### src/rtl/divider_restoring_pkg.sv
// Shared definitions for the restoring divider: FSM encoding and counter sizing.
package divider_restoring_pkg;

  typedef enum logic [1:0] {
    ST_IDLE = 2'd0,
    ST_RUN  = 2'd1,
    ST_DONE = 2'd2
  } state_e;

  // Iteration counter must hold the value NW itself, hence the extra bit.
  function automatic int cnt_width(input int nw);
    return $clog2(nw) + 1;
  endfunction

endpackage

### src/rtl/divider_restoring_step.sv
// One restoring-division step: trial subtract of the divisor from the shifted partial remainder.
module div_step #(
  parameter int DW = 4
) (
  input  logic [DW:0]   t_i,
  input  logic [DW-1:0] d_i,
  output logic [DW:0]   p_next_o,
  output logic          qbit_o
);

  assign qbit_o   = (t_i >= {1'b0, d_i});
  assign p_next_o = qbit_o ? (t_i - {1'b0, d_i}) : t_i;

endmodule

### src/rtl/divider_restoring.sv
// Sequential unsigned restoring divider: one quotient bit per clock, result held with Done.
module divider_restoring
  import divider_restoring_pkg::*;
#(
  parameter int NW = 8,
  parameter int DW = 4
) (
  input  logic          Clk,
  input  logic          Resetn,
  input  logic          Start,
  input  logic [NW-1:0] Nin,
  input  logic [DW-1:0] Din,
  output logic [NW-1:0] Q,
  output logic [DW-1:0] R,
  output logic          Busy,
  output logic          Done,
  output logic          DivZero
);

  localparam int CW = cnt_width(NW);

  state_e        state_q, state_d;
  logic [NW-1:0] n_q, n_d, q_q, q_d;
  logic [DW-1:0] d_q, d_d, r_q, r_d;
  logic [DW:0]   p_q, p_d, t, p_next;
  logic [CW-1:0] cnt_q, cnt_d;
  logic          dz_q, dz_d;
  logic          qbit;
  logic          unused_p;

  // P stays below D after every step, so its top bit never feeds the next shift.
  assign unused_p = p_q[DW];
  assign t        = {p_q[DW-1:0], n_q[NW-1]};

  div_step #(.DW(DW)) u_step (
    .t_i      (t),
    .d_i      (d_q),
    .p_next_o (p_next),
    .qbit_o   (qbit)
  );

  always_comb begin
    state_d = state_q;
    n_d     = n_q;
    d_d     = d_q;
    p_d     = p_q;
    q_d     = q_q;
    r_d     = r_q;
    cnt_d   = cnt_q;
    dz_d    = dz_q;
    case (state_q)
      ST_IDLE, ST_DONE: begin
        if (Start) begin
          if (Din == '0) begin
            state_d = ST_DONE;
            q_d     = '1;
            r_d     = '0;
            dz_d    = 1'b1;
          end else begin
            state_d = ST_RUN;
            n_d     = Nin;
            d_d     = Din;
            p_d     = '0;
            q_d     = '0;
            cnt_d   = CW'(NW);
            dz_d    = 1'b0;
          end
        end
      end
      ST_RUN: begin
        n_d   = n_q << 1;
        p_d   = p_next;
        q_d   = {q_q[NW-2:0], qbit};
        cnt_d = cnt_q - 1'b1;
        if (cnt_q == CW'(1)) begin
          state_d = ST_DONE;
          r_d     = p_next[DW-1:0];
        end
      end
      default: state_d = ST_IDLE;
    endcase
  end

  always_ff @(posedge Clk or negedge Resetn) begin
    if (!Resetn) begin
      state_q <= ST_IDLE;
      n_q     <= '0;
      d_q     <= '0;
      p_q     <= '0;
      q_q     <= '0;
      r_q     <= '0;
      cnt_q   <= '0;
      dz_q    <= 1'b0;
    end else begin
      state_q <= state_d;
      n_q     <= n_d;
      d_q     <= d_d;
      p_q     <= p_d;
      q_q     <= q_d;
      r_q     <= r_d;
      cnt_q   <= cnt_d;
      dz_q    <= dz_d;
    end
  end

  assign Q       = q_q;
  assign R       = r_q;
  assign Busy    = (state_q == ST_RUN);
  assign Done    = (state_q == ST_DONE);
  assign DivZero = dz_q;

endmodule

### config.mk
export PLATFORM = ihp-sg13g2
export DESIGN_NAME = divider_restoring
export DESIGN_NICKNAME = d
export VERILOG_FILES = /design/src/rtl/divider_restoring_pkg.sv /design/src/rtl/divider_restoring_step.sv /design/src/rtl/divider_restoring.sv
export SDC_FILE = /design/constraint.sdc
export NUM_CORES = 1
export LEC_CHECK = 0
export BUFFER_PORTS_ARGS = -buffer_cell sg13g2_buf_4
export CORE_ASPECT_RATIO = 0.8
export CORE_MARGIN = 20
export CORE_UTILIZATION = 50
export CTS_CLUSTER_SIZE = 7
export DETAILED_ROUTE_END_ITERATION = 10
export GPL_ROUTABILITY_DRIVEN = 0
export HOLD_SLACK_MARGIN = 0.06
export PLACE_DENSITY = 0.76
export SYNTH_ARGS = -nofsm -noshare
export SYNTH_HDL_FRONTEND = slang
export SYNTH_SLANG_ARGS = --single-unit
### constraint.sdc
create_clock -name Clk -period 0.9 [get_ports Clk]
set_input_delay 0.045 -clock Clk [delete_from_list [all_inputs] [get_ports Clk]]
set_output_delay 0.045 -clock Clk [all_outputs]
set_load 0.01 [all_outputs]
* Word level (Yosys, flattened, before mapping)
Index checks and enable logic that the tools add are counted.
Word-level totals: register bits 35, word-level logic and storage cells 51
Operators by class: eq/ne operators 7, $add $sub $neg 2, reduce and logical (&&, ||, !) cells 10, bitwise gates (word level) 1, $lt $le $gt $ge 1, multiplexer cells 22
Operators with widths (number):
- 4-bit two-way mux | 8
- 8-bit two-way mux | 4
- 8-bit one-hot mux with 2 select lines | 2
- 4-bit one-hot mux with 2 select lines | 3
- 2-bit two-way mux | 3
- 2-bit != test, second input constant | 3
- 2-bit AND reduction | 3
- 3-bit AND reduction | 2
- 5-bit by 4-bit >= comparator with 1-bit output | 1
- 4-bit by 1-bit == test with 1-bit output, second input constant | 1
- 4-bit zero test | 1
- 2-bit one-hot mux with 2 select lines | 1
- 4-bit AND reduction | 1
- 4-bit by 1-bit subtractor with 4-bit output, second input constant | 1
- 4-bit subtractor | 1
- 2-bit by 1-bit == test with 1-bit output, second input constant | 1
- 2-bit == test, second input constant | 1
- 2-bit zero test | 1
- 2-bit by 1-bit != test with 1-bit output, second input constant | 1
- 2-bit nonzero test | 1
- 2-bit OR reduction | 1
- 1-bit two-way mux | 1
- 1-bit NOT | 1

* Logic depth before layout (Yosys ltp)
Gate-level depths: netlist of run 1.
depth after elaboration 4, mapped depth 6

* Cells and area by module
From an unflattened synthesis of run 1, not the netlist that was laid out.
Second synthesis, totals: cells, all modules 230, area total of the unflattened synthesis 3645.1 um^2
By module, submodules not included:
- divider_restoring | area an instance 3140.7 um^2, times used 1, cells each 180
- div_step | area an instance 504.4 um^2, times used 1, cells each 50

* Worst setup path before layout of run 1
OpenSTA, ideal clock, no wires.
kind flip-flop to flip-flop, from reg p_q[0], to reg p_q[1], required time 0.779 ns, buffers on the path 0, path slack -0.091 ns, library setup time 0.121 ns, cell stages (with the launch flop) 6, data arrival time 0.870 ns, cell sequence dfrbpq_1 > nand2b_1 > a221oi_1 > nor3_1 > or4_1 > nand3_1
On the way: word-level cells in the longest chain between the ends 3
RTL lines:
- start, declared | line divider_restoring.sv:25 | logic [DW:0] p_q, p_d, t, p_next;
- start signal, assigned | line divider_restoring.sv:98 | p_q <= p_d;
- 4-bit subtractor or 5-bit by 4-bit >= comparator with 1-bit output (tied branches) | line divider_restoring_step.sv:12, divider_restoring_step.sv:11
- 4-bit two-way mux * | line divider_restoring_step.sv:12 | assign p_next_o = qbit_o ? (t_i - {1'b0, d_i}) : t_i;
- 4-bit one-hot mux with 2 select lines * | line divider_restoring.sv:51 | case (state_q)
Every way passes the cells marked *; elsewhere a longest branch is shown, timed or not. A chain may end at the register's enable or synchronous reset.

* Worst setup path after layout of run 1
from reg d_q[1], to reg p_q[3]
On the way: word-level cells in the longest chain between the ends 3
RTL lines:
- start, declared | line divider_restoring.sv:24 | logic [DW-1:0] d_q, d_d, r_q, r_d;
- start signal, assigned | line divider_restoring.sv:88 | d_q <= '0;
- start signal, assigned | line divider_restoring.sv:97 | d_q <= d_d;
- 4-bit subtractor or 5-bit by 4-bit >= comparator with 1-bit output (tied branches) | line divider_restoring_step.sv:12, divider_restoring_step.sv:11
- 4-bit two-way mux * | line divider_restoring_step.sv:12
- 4-bit one-hot mux with 2 select lines * | line divider_restoring.sv:51
Marks and branches as above.

==> out/metrics.yaml, run 1 <==
grt:
  grt.busiest_layer: "Metal2"
  via_count_of_the_first_global_routing_pass: 1715
  grt_antenna_before_repair: 0
  global_route_wire_length_before_repair_um: 11100
  gr-usage-all-layers: 0.0702
  metal4_usage: 0
  use_metal3: 0.0996
  grt_start_max_net_pins: 9
  overflow: 0
  use_metal2: 0.192
worst_hold_path:
  hold_path_class: "input port to register"
  worstHoldPathCells: 3
  min-delay-start: "Din[2]"
  worstHoldEndpoint: "d_q[2]"
sta:
  final-hold-violation-count: 0
  finalCriticalPeriod_ns: 1.07
  worstMarginPinSlew_ns: 0.250
  report.final.slew_viol_count: 0
  fmaxAchievable_ghz: 0.933
  drv_fanout: 0
  postLayoutSetupSlackWorst_ns: -0.171
  timing.slew.headroom: 0.900
  timing.clock.skew_ns: 0.00589
  setup_viol: 9
  fin_crit_sh: 1.19
  timing.setup.tns_ns: -1.22
  grt_setup_unrepaired: "true"
yosys:
  yosysWarningCount: 1
  postSynthAreaPerCell_sq_um: 17.9
  synth.largest_area_cell: "sg13g2_dfrbpq_1"
  synth.distinct_cells: 27
  synth.net_count: 194
  ys_ff_latch: 35
  synth_top_cell_area_share: 0.535
  synth_sequential_area_ratio: 0.535
  netlist_area_sq_um: 3210
  synth_cells: 179
  yosys-top-cells-area: "sg13g2_dfrbpq_1, sg13g2_mux2_1, sg13g2_nand2_1"
critical_path:
  crit_required_ns: 1.01
  critical_path_s_largest_stage_delay_ns: 0.20
  worstRegToRegCells: 8
  path_cells: "nand2b_1, a221oi_1, buf_2, buf_1, o21ai_1, buf_2, a21o_1, nand3_1"
  crit_path_start_kind: "register"
  slowest_stage: "sg13g2_dfrbpq_2"
  critical-path-top-cell-by-count: "sg13g2_buf_2"
  end_kind: "register"
  regToRegSetupSlack_ns: -0.17
  timing.critical_path.arrival_ns: 1.18
  crit-reg2reg-capture: "p_q[3]"
  worstPathMaxFanout: 4
  critPathLaunch: "d_q[1]"
  reg2reg_from: "d_q[1]"
  critPathKind: "register to register"
floorplan:
  n_tap_cell: 0
  design.die.area_sq_um: 14500
  num_io_pins: 30
  die-height_um: 112
  initial_core_util: 0.528
  row_count: 18
  die_w_um: 130
  placeable_core_region_sq_um: 6070
status:
  outcome: "finished, violations left"
  violated_checks: "negative setup slack"
power_and_ir_drop:
  vdd.ir_drop.worst_mv: 14.3
  p_leak_nw: 136
  power.share.sequential: 0.461
  net-switching-power_w: 0.00209
  p_clk_frac: 0.109
  power_w: 0.00714
  internal-power_w: 0.00505
  share_comb_of_total_power: 0.430
  switching_share: 0.293
  p_per_area_nw_per_um2: 1610
cts:
  cts_inserted_buffers: 9
  clkLatencyLatePin_ns: 0.23
  cts_tree: "built"
  h-tree-depth: 3
  clk_path_buf_depth: 2
  path_clk_slew_ns: 0.04
  clock_sink_count: 35
  clock-root-buffer: "sg13g2_buf_4"
route:
  detail_route.wirelength_um: 6740
  drt.antenna.violating_nets: 0
  firstDrtPassIters: 4
  final_routed_wire_length_divided_by_cell_count_um: 23.6
  drt-vias-per-instance: 5.73
  drc_errors: 0
  routed_via_count: 1639
  drt_first_iter_violations: 113
placed_design:
  preCtsSetupSlack_ns: -0.195
  numPortBuffers: 29
  placed_cell_area_sq_um: 4020
  detailed_place_hpwl_um: 5040
finish:
  fillers: 272
  drive_above_1_share: 0.245
  antenna_cells_inserted: 0
  syn_to_final_growth_pct: 38.5
  num-nets-final: 297
  finished_layout_cell_area_sq_um: 4440
flow_run:
  max_cap_violations: 0
per-layer routing:
metal,routed length [um],part of all wire
Metal2,4000,0.59
Metal3,2600,0.39
Metal4,143,0.021
Metal5,0,0
how the worst max path moves through the flow:
stage               endpoint  depth (start not counted)  slack (ns)
floorplan               R[1]                          5       -0.09
global placement        R[1]                          6        -0.1
detailed placement    p_q[1]                          6       -0.19
CTS                     R[0]                          6       -0.14
global route            R[0]                          6       -0.26
finish                p_q[3]                          8       -0.17
cell families (layout without fill, tap and decap cells):
logic type	count (synthesis)	count (layout)	synth area share
compound gates	35	35	0.110
buf+inv	10	117	0.0209
mux	17	17	0.0962
xor+xnor	3	3	0.0136
simple gates	79	79	0.224
flops	35	35	0.535
flip-flops by register name, summed over array words and instances (netlist names):
register  flops
p_q           4
n_q           8
R             4
cnt_q         4
state_q       2
Q             8
DivZero       1
d_q           4
per-stage QoR:
step,utilization,std cells,hold WS [ns]
floorplan,-,179,0.142
detailed placement,0.661,255,0.224
global route,0.731,286,0.0625
CTS,0.713,278,0.0705
global placement,0.661,255,0.219
finish,0.731,286,0.0826
synthesized netlist by cell type:
master and n:
sg13g2_a21oi_1 8, sg13g2_dfrbpq_1 35, sg13g2_nand4_1 3, sg13g2_nor4_2 2
sg13g2_nor2b_2 2, sg13g2_nand2b_1 9, sg13g2_or2_1 4, sg13g2_a22oi_1 9
sg13g2_or4_1 1, sg13g2_nor2_1 7, sg13g2_nand2b_2 1, sg13g2_a221oi_1 1
sg13g2_inv_1 6, sg13g2_nand3_1 11, sg13g2_nor3_1 2, sg13g2_buf_2 3
sg13g2_buf_1 1, sg13g2_a21o_1 4, sg13g2_or3_1 2, sg13g2_nor2b_1 6
sg13g2_xor2_1 1, sg13g2_nand3b_1 1, sg13g2_xnor2_1 2, sg13g2_mux2_1 17
sg13g2_nand2_1 25, sg13g2_and2_1 3, sg13g2_o21ai_1 13
cell type report:
cell class | count | area, sq um | area share
Clock buffer | 10 | 138 | 0.0311
Clock inverter | 5 | 27.2 | 0.00613
Inverter | 6 | 38.1 | 0.00858
Multi-Input combinational cell | 134 | 1460 | 0.330
Sequential cell | 35 | 1720 | 0.387
Timing Repair Buffer | 96 | 1050 | 0.237
placed cells by master (no fill, tap or decap), types with 5 or more instances in the layout:
cell type,n
sg13g2_dlygate4sd3_1,5
sg13g2_inv_1,10
sg13g2_buf_1,48
sg13g2_buf_4,38
sg13g2_dfrbpq_1,32
sg13g2_a22oi_1,9
sg13g2_nor2_1,6
sg13g2_nand3_1,11
sg13g2_nand2b_1,8
sg13g2_o21ai_1,13
sg13g2_buf_2,10
sg13g2_mux2_1,17
sg13g2_a21oi_1,5
sg13g2_buf_8,5
sg13g2_nand2_1,25
worst max-delay path: cells and delay by family, from the launching register on:
family | cells | cell delay (ns)
AOI/OAI and AO/OA | 3 | 0.32
buffers and inverters | 3 | 0.31
DFF | 1 | 0.20
and+or+nand+nor | 2 | 0.14
repair_timing:
action,4_1_cts,5_1_grt
pin swaps,7,22
endpoints found under the setup margin,28,21
hold buffers,5,0
endpoints found under the hold margin,5,0
resized for setup,10,10
setup buffers,3,11
power groups by stage:
stage / Combinational (W) / Sequential (W) / Clock, W
floorplan: 0.00152 / 0.00334 / 0
global placement: 0.00255 / 0.00328 / 0
detailed placement: 0.00268 / 0.00331 / 0
CTS: 0.00283 / 0.00329 / 0.000802
global route: 0.00338 / 0.00334 / 0.000879
finish: 0.00307 / 0.00329 / 0.000780
Note: power is estimated with default switching activity, not from simulation.
==> run 2: changes to the inputs <==
Settings changed: PLACE_DENSITY 0.76 to 0.82.
==> run 2 against run 1 <==
  * The flow still finishes with violations (negative setup slack)
  * Setup slack lost 0.0099 ns
  * Cell count decreased by 1.4%
  * Routed wire length up 4.2%
  * Sequential power about the same
==> out/metrics.yaml, run 2 (synthesis results as in run 1) <==
route:
  detail_route.wirelength_um: 7030  # +4.2%
  drt.antenna.violating_nets: 0  # unchanged
  drt_first_iter_violations: 115  # +1.8%
  routed_via_count: 1718  # +4.8%
  final_routed_wire_length_divided_by_cell_count_um: 24.9  # +5.7%
  drc_errors: 0  # unchanged
  firstDrtPassIters: 4  # unchanged
  drt-vias-per-instance: 6.09  # +6.3%
grt:
  global_route_wire_length_before_repair_um: 10800  # -2.6%
  gr-usage-all-layers: 0.0689  # -0.00129
  overflow: 0  # unchanged
  grt_start_max_net_pins: 9  # unchanged
  via_count_of_the_first_global_routing_pass: 1686  # -1.7%
  grt_antenna_before_repair: 0  # unchanged
finish:
  antenna_cells_inserted: 0  # unchanged
  commonest_non_fill_non_tap_cell_in_the_layout: "sg13g2_buf_4"
  post-route-util: 0.737  # +0.00567
  num-nets-final: 292  # -1.7%
  syn_to_final_growth_pct: 39.6
  most-common-layout-cells: "sg13g2_buf_4, sg13g2_buf_1, sg13g2_dfrbpq_1"
  drive_above_1_share: 0.287  # +0.0425
critical_path:
  reg2reg_from: "d_q[0]"
  worst-path-buf-inv: 2  # -1
  worst_path_dominant_cell_family: "simple AND/OR/NAND/NOR gates"
  path_cells: "nor2b_2, a221oi_1, buf_2, o21ai_1, buf_2, nand3_1, nand3_1"
  timing.critical_path.arrival_ns: 1.18  # about the same
  crit_required_ns: 1.00  # about the same
  worstPathMaxFanout: 4  # unchanged
  critPathLaunch: "d_q[0]"
  crit_path_start_kind: "register"
  slowest_stage: "sg13g2_dfrbpq_1"
  critical_path_s_largest_stage_delay_ns: 0.19  # about the same
  end_kind: "register"
  critPathKind: "register to register"
placed_design:
  preCtsSetupSlack_ns: -0.125  # +0.0703 ns
  detailed_place_hpwl_um: 4900  # -2.7%
  numPortBuffers: 29  # unchanged
cts:
  cts_inserted_buffers: 9  # unchanged
  h-tree-depth: 3  # unchanged
  cts_tree: "built"
  clk_path_buf_depth: 2  # unchanged
  clock-root-buffer: "sg13g2_buf_4"
  clock_sink_count: 35  # unchanged
  path_clk_slew_ns: 0.04  # about the same
  clkLatencyLatePin_ns: 0.23  # about the same
sta:
  hold_slack_ns: 0.111  # +0.0281 ns
  report.final.slew_viol_count: 0  # unchanged
  fin_crit_sh: 1.20  # +0.0111
  postLayoutSetupSlackWorst_ns: -0.181  # -0.00995 ns
  grt_setup_unrepaired: "true"
  fmaxAchievable_ghz: 0.925  # -0.92%
  drv_fanout: 0  # unchanged
  final-hold-violation-count: 0  # unchanged
  worstMarginPinSlew_ns: 0.206  # -0.0447 ns
  timing.clock.skew_ns: 0.00788  # +0.00199 ns
  finalCriticalPeriod_ns: 1.08  # +0.00995 ns
  setup_viol: 11  # +2
  timing.slew.headroom: 0.918  # +0.0178
floorplan:
  die_w_um: 130  # unchanged
  n_tap_cell: 0  # unchanged
  row_count: 18  # unchanged
  initial_core_util: 0.528  # unchanged
  die-height_um: 112  # unchanged
  placeable_core_region_sq_um: 6070  # unchanged
  num_io_pins: 30  # unchanged
  design.die.area_sq_um: 14500  # unchanged
status:
  outcome: "finished, violations left"
  violated_checks: "negative setup slack"
power_and_ir_drop:
  p_per_area_nw_per_um2: 1620  # +0.59%
  vdd.ir_drop.worst_mv: 11.0  # -23%
  power_w: 0.00724  # +1.4%
  p_leak_nw: 139  # +1.7%
flow_run:
  max_cap_violations: 0  # unchanged
worst_hold_path:
  hold_path_class: "input port to register"
  min-delay-start: "Nin[7]"
run 2: worst min-delay path, cell delays in order:
cell	delay, ns
sg13g2_buf_4	0.06
sg13g2_mux2_1	0.08
sg13g2_mux2_1	0.08
run 2: repair_timing:
item | CTS | global route
hold buffers | 7 | 0
setup buffers | 2 | 7
setup endpoints to repair | 19 | 30
resized for setup | 6 | 25
pin swaps | 7 | 13
endpoints found under the hold margin | 9 | 0
run 2: layout make-up:
class                      count  area [sq um]
sequential                    35          1720
fill                         255          1600
multi-input combinational    134          1480
timing repair buffer          91          1060
clock buffer                  11           145
inverter                       6          45.4
clock inverter                 5          27.2
run 2: worst paths after layout:
kind                       slack (ns)       end  cells past startpoint
min                              0.11    n_q[7]                      3
min reg2reg                      0.29      R[2]                      2
max                             -0.18    p_q[0]                      7
max reg2reg                     -0.18    p_q[0]                      7
max in group asynchronous        0.22      R[2]                      3
min in group asynchronous        0.40  cnt_q[3]                      2
run 2: routing by layer:
metal	vias to the layer above	track usage	routed length, um
Metal1	860	-	-
Metal2	768	0.178	3940
Metal3	86	0.102	2630
Metal4	4	0.00490	456
Metal5	-	0	4
run 2: report_power, final:
part | internal, W | total [W] | switching, W
registers | 0.00303 | 0.00328 | 0.000253
clock network | 0.000407 | 0.000781 | 0.000373
logic | 0.00166 | 0.00318 | 0.00151
run 2: stage by stage:
step / std cells / setup TNS, ns / cell area (sq um)
floorplan: 179 / -0.556 / 3240
global placement: 251 / -0.569 / 3980
detailed placement: 251 / -0.840 / 3980
CTS: 276 / -1.08 / 4310
global route: 282 / -2.02 / 4470
finish: 282 / -1.01 / 4470
==> run 3: changes to the inputs <==
Settings changed: CTS_BUF_LIST from default to sg13g2_buf_4, HOLD_SLACK_MARGIN 0.06 to default.
==> run 3 against run 2 <==
  * The flow still finishes with violations (negative setup slack)
  * Highest routed layer is now Metal4
  * Critical path depth shrank 1
  * Maximum frequency up 5.1%
  * Hold slack lost 0.11 ns
  * Register-to-register slack gained 0.05 ns
  * Non-clock buffer count decreased by 6
  * Clock-buffer cell count decreased by 2
==> out/metrics.yaml, run 3 (synthesis results as in run 1) <==
power_and_ir_drop:
  p_leak_nw: 144  # +3.6%
  p_per_area_nw_per_um2: 1640  # +1.3%
  vdd.ir_drop.worst_mv: 11.6  # +5.6%
finish:
  syn_to_final_growth_pct: 35.9
  drive_above_1_share: 0.286  # -0.00100
  antenna_cells_inserted: 0  # unchanged
  commonest_non_fill_non_tap_cell_in_the_layout: "sg13g2_buf_4"
  most-common-layout-cells: "sg13g2_buf_4, sg13g2_buf_1, sg13g2_dfrbpq_1"
  num-nets-final: 286  # -2.1%
  finished_layout_cell_area_sq_um: 4360  # -2.6%
route:
  drt.antenna.violating_nets: 0  # unchanged
  drt-vias-per-instance: 5.87  # -3.7%
  firstDrtPassIters: 4  # unchanged
  detail_route.wirelength_um: 6660  # -5.3%
  final_routed_wire_length_divided_by_cell_count_um: 24.1  # -3.2%
  drt_first_iter_violations: 85  # -26%
  drc_errors: 0  # unchanged
  routed_via_count: 1620  # -5.7%
critical_path:
  end_kind: "register"
  crit_required_ns: 1.00  # about the same
  reg2reg_from: "d_q[0]"
  path_cells: "nor2b_2, a221oi_1, buf_2, o21ai_1, a21o_1, nand3_1"
  crit_path_start_kind: "register"
  timing.critical_path.arrival_ns: 1.13  # -0.05 ns
  worst_path_dominant_cell_family: "compound AO/OA/AOI/OAI gates"
  worst-path-buf-inv: 1  # -1
  critPathKind: "register to register"
  critPathLaunch: "d_q[0]"
  worstPathMaxFanout: 5  # +1
  critical_path_s_largest_stage_delay_ns: 0.20  # about the same
  slowest_stage: "sg13g2_o21ai_1"
sta:
  fin_crit_sh: 1.14  # -0.0586
  fmaxAchievable_ghz: 0.972  # +5.1%
  final-hold-violation-count: 0  # unchanged
  grt_setup_unrepaired: "true"
  report.final.slew_viol_count: 0  # unchanged
  finalCriticalPeriod_ns: 1.03  # -0.0528 ns
  drv_fanout: 0  # unchanged
  timing.clock.skew_ns: 0.00765  # -0.000230 ns
  timing.setup.tns_ns: -0.946  # +0.0674 ns
  postLayoutSetupSlackWorst_ns: -0.129  # +0.0528 ns
  timing.slew.headroom: 0.911  # -0.00673
  worstMarginPinSlew_ns: 0.222  # +0.0169 ns
  setup_viol: 14  # +3
grt:
  grt_antenna_before_repair: 0  # unchanged
  gr-usage-all-layers: 0.0644  # -0.00452
  via_count_of_the_first_global_routing_pass: 1612  # -4.4%
  grt_start_max_net_pins: 9  # unchanged
  overflow: 0  # unchanged
  global_route_wire_length_before_repair_um: 10200  # -5.6%
placed_design:
  preCtsSetupSlack_ns: -0.125  # unchanged
  placed_cell_area_sq_um: 3980  # unchanged
  detailed_place_hpwl_um: 4900  # unchanged
  numPortBuffers: 29  # unchanged
floorplan:
  num_io_pins: 30  # unchanged
  initial_core_util: 0.528  # unchanged
  row_count: 18  # unchanged
  die_w_um: 130  # unchanged
  design.die.area_sq_um: 14500  # unchanged
  n_tap_cell: 0  # unchanged
  placeable_core_region_sq_um: 6070  # unchanged
  die-height_um: 112  # unchanged
cts:
  cts_tree: "built"
  clkLatencyLatePin_ns: 0.22  # about the same
  clk_path_buf_depth: 2  # unchanged
  cts_inserted_buffers: 9  # unchanged
  clock_sink_count: 35  # unchanged
  h-tree-depth: 3  # unchanged
  path_clk_slew_ns: 0.04  # about the same
  hold_bufs_inserted_after_cts: 0  # -7
  clock-root-buffer: "sg13g2_buf_4"
status:
  outcome: "finished, violations left"
  violated_checks: "negative setup slack"
worst_hold_path:
  hold_path_class: "input port to register"
  min-delay-start: "Nin[0]"
flow_run:
  max_cap_violations: 0  # unchanged
run 3: layout make-up:
class	count	area (sq um)
flip-flops and latches	35	1720
fillers	263	1720
multi-input cells	134	1480
repair buffers	85	945
clock buffers	9	131
inverters	6	45.4
clock inverters	7	38.1
run 3: routing by layer:
metal | up-vias | global-route usage | wire, um
Metal5 | - | 0 | 0
Metal1 | 851 | - | -
Metal2 | 725 | 0.163 | 3870
Metal3 | 44 | 0.102 | 2580
Metal4 | 0 | 0 | 214
run 3: timing repair:
item,CTS,global route
setup buffers,2,8
setup endpoints to repair,19,30
gates resized for setup,6,23
pin swaps,7,10
run 3: worst min-delay path: stages:
cell and delay (ns):
sg13g2_buf_4 0.06, sg13g2_nand2_1 0.04, sg13g2_a21oi_1 0.06
run 3: metrics by stage:
step	std cells	total power, W	hold WS, ns	utilization
after floorplan	179	0.00486	0.142	-
after global routing	276	0.00754	0.00199	0.717
after CTS	269	0.00680	0.00239	0.689
after detailed placement	251	0.00596	0.246	0.656
after global placement	251	0.00586	0.230	0.656
final	276	0.00714	0.00370	0.717
run 3: final timing paths:
path | slack, ns | to | depth (start not counted)
worst max-delay path | -0.13 | Q[0] | 6
worst min-delay path | 0.004 | n_q[0] | 3
worst max register to register | -0.13 | Q[0] | 6
worst min register to register | 0.30 | R[2] | 2
max in group asynchronous | 0.59 | R[2] | 2
min in group asynchronous | 0.03 | cnt_q[3] | 1
run 3: power breakdown:
part           switching, W  internal (W)
registers          0.000252       0.00303
clock network      0.000371      0.000389
logic               0.00147       0.00163
total               0.00210       0.00505
